$ cat src/rtl/decimal_entry_to_signed.sv
// decimal_entry_to_signed: keypad-style signed decimal entry. Collects up to
// NUM_DIGITS BCD digits plus a sign, converts the magnitude MSD-first with a
// shift-add multiply-accumulate, range-checks against VAL_W two's complement
// and presents the result with a one-cycle val_valid pulse.
// Optional build macro: DEC_ENTRY_SATURATE_EN -- out-of-range results saturate
// to the nearest representable value instead of being forced to zero.
module decimal_entry_to_signed #(
   parameter int unsigned NUM_DIGITS = 3,
   parameter int unsigned VAL_W      = 8
) (
   input  logic             clk,
   input  logic             rst,
   input  logic             digit_valid,
   input  logic [3:0]       digit,
   input  logic             neg_toggle,
   input  logic             clear,
   input  logic             enter,
   output logic [3:0]       bcd_dig0,
   output logic [3:0]       bcd_dig1,
   output logic [3:0]       bcd_dig2,
   output logic             entry_neg,
   output logic             busy,
   output logic [VAL_W-1:0] val,
   output logic             val_valid,
   output logic             overflow
);

   localparam int unsigned DIG_W   = 4;
   localparam int unsigned ACC_W   = $clog2(10 ** NUM_DIGITS);
   localparam int unsigned IDX_W   = (NUM_DIGITS > 1) ? $clog2(NUM_DIGITS) : 1;
   localparam int unsigned CNT_W   = $clog2(NUM_DIGITS + 1);
   localparam int unsigned POS_MAX = (2 ** (VAL_W - 1)) - 1;
   localparam int unsigned NEG_MAX = 2 ** (VAL_W - 1);

   typedef enum logic [1:0] {
      ENTRY   = 2'd0,
      CONVERT = 2'd1,
      DONE    = 2'd2
   } state_t;

   state_t             state, state_nxt;
   logic [DIG_W-1:0]   dig     [NUM_DIGITS];
   logic [DIG_W-1:0]   dig_nxt [NUM_DIGITS];
   logic [CNT_W-1:0]   count, count_nxt;
   logic [IDX_W-1:0]   idx, idx_nxt;
   logic [ACC_W-1:0]   acc, acc_nxt;
   logic [ACC_W-1:0]   acc_mac;
   logic [DIG_W-1:0]   cur_dig;
   logic               neg_nxt;
   logic               busy_nxt;
   logic [VAL_W-1:0]   val_nxt;
   logic               val_valid_nxt;
   logic               overflow_nxt;
   logic [VAL_W-1:0]   ovf_val;

   // Echo the entry buffer to the seven-segment path.
   assign bcd_dig0 = dig[0];
   assign bcd_dig1 = dig[1];
   assign bcd_dig2 = dig[2];

   // Select the digit addressed by the conversion index.
   always_comb begin
      cur_dig = '0;
      for (int i = 0; i < NUM_DIGITS; i++) begin
         if (idx == IDX_W'(i)) cur_dig = dig[i];
      end
   end

   // acc*10 + digit using shifts only; acc < 10^(N-1) here so nothing is lost.
   assign acc_mac = (acc << 3) + (acc << 1) + ACC_W'(cur_dig);

   // Value substituted when the magnitude does not fit the signed range.
`ifdef DEC_ENTRY_SATURATE_EN
   assign ovf_val = entry_neg ? {1'b1, {(VAL_W-1){1'b0}}} : {1'b0, {(VAL_W-1){1'b1}}};
`else
   assign ovf_val = '0;
`endif

   // Next-state and next-value logic for the entry/convert/done sequence.
   always_comb begin
      state_nxt     = state;
      dig_nxt       = dig;
      count_nxt     = count;
      idx_nxt       = idx;
      acc_nxt       = acc;
      neg_nxt       = entry_neg;
      val_nxt       = val;
      overflow_nxt  = overflow;
      val_valid_nxt = 1'b0;

      case (state)
         ENTRY: begin
            if (clear) begin
               for (int i = 0; i < NUM_DIGITS; i++) dig_nxt[i] = '0;
               count_nxt = '0;
               neg_nxt   = 1'b0;
            end else if (enter) begin
               acc_nxt   = '0;
               idx_nxt   = IDX_W'(NUM_DIGITS - 1);
               state_nxt = CONVERT;
            end else if (neg_toggle) begin
               neg_nxt = ~entry_neg;
            end else if (digit_valid && (digit <= 4'd9) && (count < CNT_W'(NUM_DIGITS))) begin
               for (int i = NUM_DIGITS - 1; i > 0; i--) dig_nxt[i] = dig[i-1];
               dig_nxt[0] = digit;
               count_nxt  = count + CNT_W'(1);
            end
         end

         CONVERT: begin
            acc_nxt = acc_mac;
            idx_nxt = idx - IDX_W'(1);
            if (idx == '0) begin
               // Final digit: range-check the completed magnitude now so
               // val/overflow/val_valid become visible together in DONE.
               state_nxt     = DONE;
               val_valid_nxt = 1'b1;
               if (!entry_neg) begin
                  if (32'(acc_mac) <= POS_MAX) begin
                     val_nxt      = VAL_W'(acc_mac);
                     overflow_nxt = 1'b0;
                  end else begin
                     val_nxt      = ovf_val;
                     overflow_nxt = 1'b1;
                  end
               end else begin
                  if (32'(acc_mac) <= NEG_MAX) begin
                     val_nxt      = VAL_W'(0) - VAL_W'(acc_mac);
                     overflow_nxt = 1'b0;
                  end else begin
                     val_nxt      = ovf_val;
                     overflow_nxt = 1'b1;
                  end
               end
            end
         end

         DONE: begin
            for (int i = 0; i < NUM_DIGITS; i++) dig_nxt[i] = '0;
            count_nxt = '0;
            neg_nxt   = 1'b0;
            state_nxt = ENTRY;
         end

         default: begin
            state_nxt = ENTRY;
         end
      endcase

      busy_nxt = (state_nxt != ENTRY);
   end

   // State and datapath registers.
   always_ff @(posedge clk or posedge rst) begin
      if (rst) begin
         state     <= ENTRY;
         for (int i = 0; i < NUM_DIGITS; i++) dig[i] <= '0;
         count     <= '0;
         idx       <= '0;
         acc       <= '0;
         entry_neg <= 1'b0;
         busy      <= 1'b0;
         val       <= '0;
         val_valid <= 1'b0;
         overflow  <= 1'b0;
      end else begin
         state     <= state_nxt;
         for (int i = 0; i < NUM_DIGITS; i++) dig[i] <= dig_nxt[i];
         count     <= count_nxt;
         idx       <= idx_nxt;
         acc       <= acc_nxt;
         entry_neg <= neg_nxt;
         busy      <= busy_nxt;
         val       <= val_nxt;
         val_valid <= val_valid_nxt;
         overflow  <= overflow_nxt;
      end
   end

endmodule

$ cat config.mk
export PLATFORM = ihp-sg13g2
export DESIGN_NAME = decimal_entry_to_signed
export DESIGN_NICKNAME = d
export VERILOG_FILES = /design/src/rtl/decimal_entry_to_signed.sv
export SDC_FILE = /design/constraint.sdc
export NUM_CORES = 1
export LEC_CHECK = 0
export BUFFER_PORTS_ARGS = -buffer_cell sg13g2_buf_4
export CORE_UTILIZATION = 65
export CTS_BUF_LIST = sg13g2_buf_2
export CTS_CLUSTER_DIAMETER = 100
export DETAILED_ROUTE_END_ITERATION = 6
export PLACE_DENSITY = 0.95
export SLEW_MARGIN = 10
export SYNTH_ARGS = -nofsm -noshare
export SYNTH_HDL_FRONTEND = slang
export SYNTH_SLANG_ARGS = --single-unit
$ cat constraint.sdc
create_clock -name clk -period 5.09 [get_ports clk]
set_input_delay 0.7635 -clock clk [delete_from_list [all_inputs] [get_ports clk]]
set_output_delay 0.7635 -clock clk [all_outputs]
set_load 0.01 [all_outputs]
==> flow_metrics.py <==
metrics = {
    "global_routing": {
        "grt-ovfl-total": 0,
        "antenna_found_initial": 0,
        "first_global_vias": 2555,
        "grt_max_degree": 9,
        "grt_pass1_wl_mm": 15.7,
        "grt_use_total": 0.0953,
    },
    "pwr": {
        "vdd_drop_max_uv": 2760,
        "p_per_area_nw_per_um2": 262,
        "leakage_nw": 149,
    },
    "yosys": {
        "synthTopCellsByArea": "dfrbpq_1 (38%), o21ai_1 (8.6%), nand2_1 (5.4%)",
        "yosysTopAreaCellShare": 0.385,
        "ys_warn_count": 1,
        "postSynthRegisterBits": 38,
        "post-synth-top-area-cell": "dfrbpq_1",
        "syn_inst": 340,
        "avgSynthCellArea_um2": 14.2,
        "yosysUniqueCellTypes": 37,
        "yosysSeqAreaShare": 0.385,
        "synth.cell_area_um2": 4840,
        "synth_flop_cell": "dfrbpq_1",
        "synth_fp_nets": 350,
    },
    "routing": {
        "wl_per_cell_um": 25.1,
        "antenna_left": 0,
        "viasPerCell": 6.94,
        "drt_pass1_iterations": 5,
        "routed_wl_mm": 9.77,
        "vias": 2698,
        "drt_iter0_markers": 192,
        "drc": 0,
    },
    "timing": {
        "setup_viol": 0,
        "holdWs_ns": 0.294,
        "drv_fanout": 0,
        "clock.fmax_mhz": 352,
        "worst_pin_slew_ns": 0.464,
        "finalCriticalPeriod_ns": 2.84,
        "hold_violations": 0,
        "relSlewSlack": 0.815,
        "tns_ns": 0,
        "finalMaxSlewViolations": 0,
        "rsz0062_at_grt": "false",
        "fin_crit_sh": 0.559,
        "clock-skew-final_ns": 0.00837,
        "setup_ws_ns": 2.25,
    },
    "critical_path": {
        "cp_data_required_time_ns": 5.22,
        "path_class": "reg -> reg",
        "crit_start": "idx[1]",
        "r2r_setup_slack_ns": 2.25,
        "critPathArrivalTime_ns": 2.97,
        "r2r-start": "idx[1]",
        "path_max_fanout": 8,
        "critPathCaptureType": "flip-flop",
        "cp-start-kind": "flip-flop",
        "timing.rr.end": "val[2]",
        "rr_worst_depth": 12,
        "crit_path_end": "val[2]",
    },
    "clock_network": {
        "clockBufferDepth": 2,
        "cts-buffers-inserted": 9,
        "htree_levels": 3,
        "clock_latency_ns": 0.26,
        "post-cts-setup-buffers": 0,
        "clk_pin_slew_worst_paths_ns": 0.06,
        "cts_resized": 0,
        "cts_hold_buf": 0,
        "clockRootBuffer": "buf_2",
        "clock_sinks": 38,
        "cts_tree": "built",
    },
    "place": {
        "dpl.hpwl_mm": 7.60,
        "place_ws_ns": 2.33,
        "port_buffers": 33,
        "gp_congestion": 0.491,
    },
    "die": {
        "die_h_um": 121,
        "nWellTaps": 0,
        "coreArea_um2": 7150,
        "dieArea_um2": 14700,
        "start_util": 0.677,
        "dieWidth_um": 121,
        "rows": 22,
        "pin_count": 34,
    },
    "job": {
        "drv_cap": 0,
    },
    "layout": {
        "synthToLayoutAreaGrowth_pct": 9.64,
        "final_cell_mix": "o21ai_1 (46), dfrbpq_1 (38), nand2_1 (36)",
        "layout.nets": 399,
        "drive_above_1_share": 0.136,
        "antenna_cells": 0,
        "layout_commonest_cell": "o21ai_1",
    },
    "worst_hold_path": {
        "worstHoldStart": "val[5]",
        "min_path_cells": 2,
        "hold_class": "reg -> reg",
    },
    "run_status": {
        "outcome": "complete, no violations",
    },
}
[metrics by stage]
step	util	total power, mW	area [µm²]	cells
CTS	0.742	1.38	5300	389
detailed placement	0.729	1.28	5210	378
finish	0.742	1.39	5300	389
global route	0.742	1.48	5300	389
global placement	0.729	1.25	5210	378
floorplan	-	1.10	4840	340
[registers in the layout, indices dropped and copies added, names as in the netlist]
name,cells
count,2
busy,1
val,8
overflow,1
bcd_dig2,4
acc,9
idx,2
state,1
entry_neg,1
bcd_dig1,4
val_valid,1
bcd_dig0,4
[synth_stat cells, types with 4 or more instances]
cell	instances
xor2_1	5
buf_8	4
inv_1	25
a21oi_1	22
a21o_1	5
buf_1	7
buf_4	5
nor3_1	4
nand3_1	17
and2_1	9
nand2b_1	12
o21ai_1	46
nand4_1	10
nor2_1	19
nor4_1	7
nor2b_1	11
a22oi_1	12
a221oi_1	5
nand3b_1	4
dfrbpq_1	38
mux2_1	4
nand2_1	36
xnor2_1	11
[cell type report]
class	count	area (µm²)
Multi-Input combinational cell	256	2550
Sequential cell	38	1860
Fill cell	323	1840
Timing Repair Buffer	56	646
Inverter	28	158
Clock buffer	9	81.6
Clock inverter	2	10.9
[power by group]
group	switching, mW	internal [mW]	total, mW
registers	0.0807	0.565	0.645
clock network	0.0653	0.0359	0.101
logic	0.370	0.275	0.645
[worst min path at each step]
stage,to
2_1_floorplan,count[1]
3_3_place_gp,count[1]
3_5_place_dp,val[5]
4_1_cts,val[5]
5_1_grt,val[0]
6_report,val[5]
[kinds of logic after synthesis]
logic type                share of synthesized area
and+or+nand+nor                               0.268
AOI/OAI and AO/OA                             0.183
buffers and inverters                        0.0889
muxes                                        0.0274
DFF                                           0.385
xor gates and xnor gates                     0.0480
[metal layers]
metal   GRT usage  vias to the layer above  wire length (µm)
Metal5          0                        -                39
Metal4    0.00614                        8               888
Metal3      0.132                      163              3970
Metal2      0.260                     1213              4870
Metal1          -                     1314                 -
[critical path, stage by stage (launching register included)]
cell,delay [ns]
dfrbpq_1,0.22
buf_1,0.16
mux2_1,0.22
a221oi_1,0.39
nand3b_1,0.19
a221oi_1,0.15
nor4_2,0.23
a22oi_1,0.22
xnor2_1,0.16
or2_1,0.12
nand4_1,0.33
nand3_1,0.21
o21ai_1,0.11
Note: power is estimated with default switching activity, not from simulation.
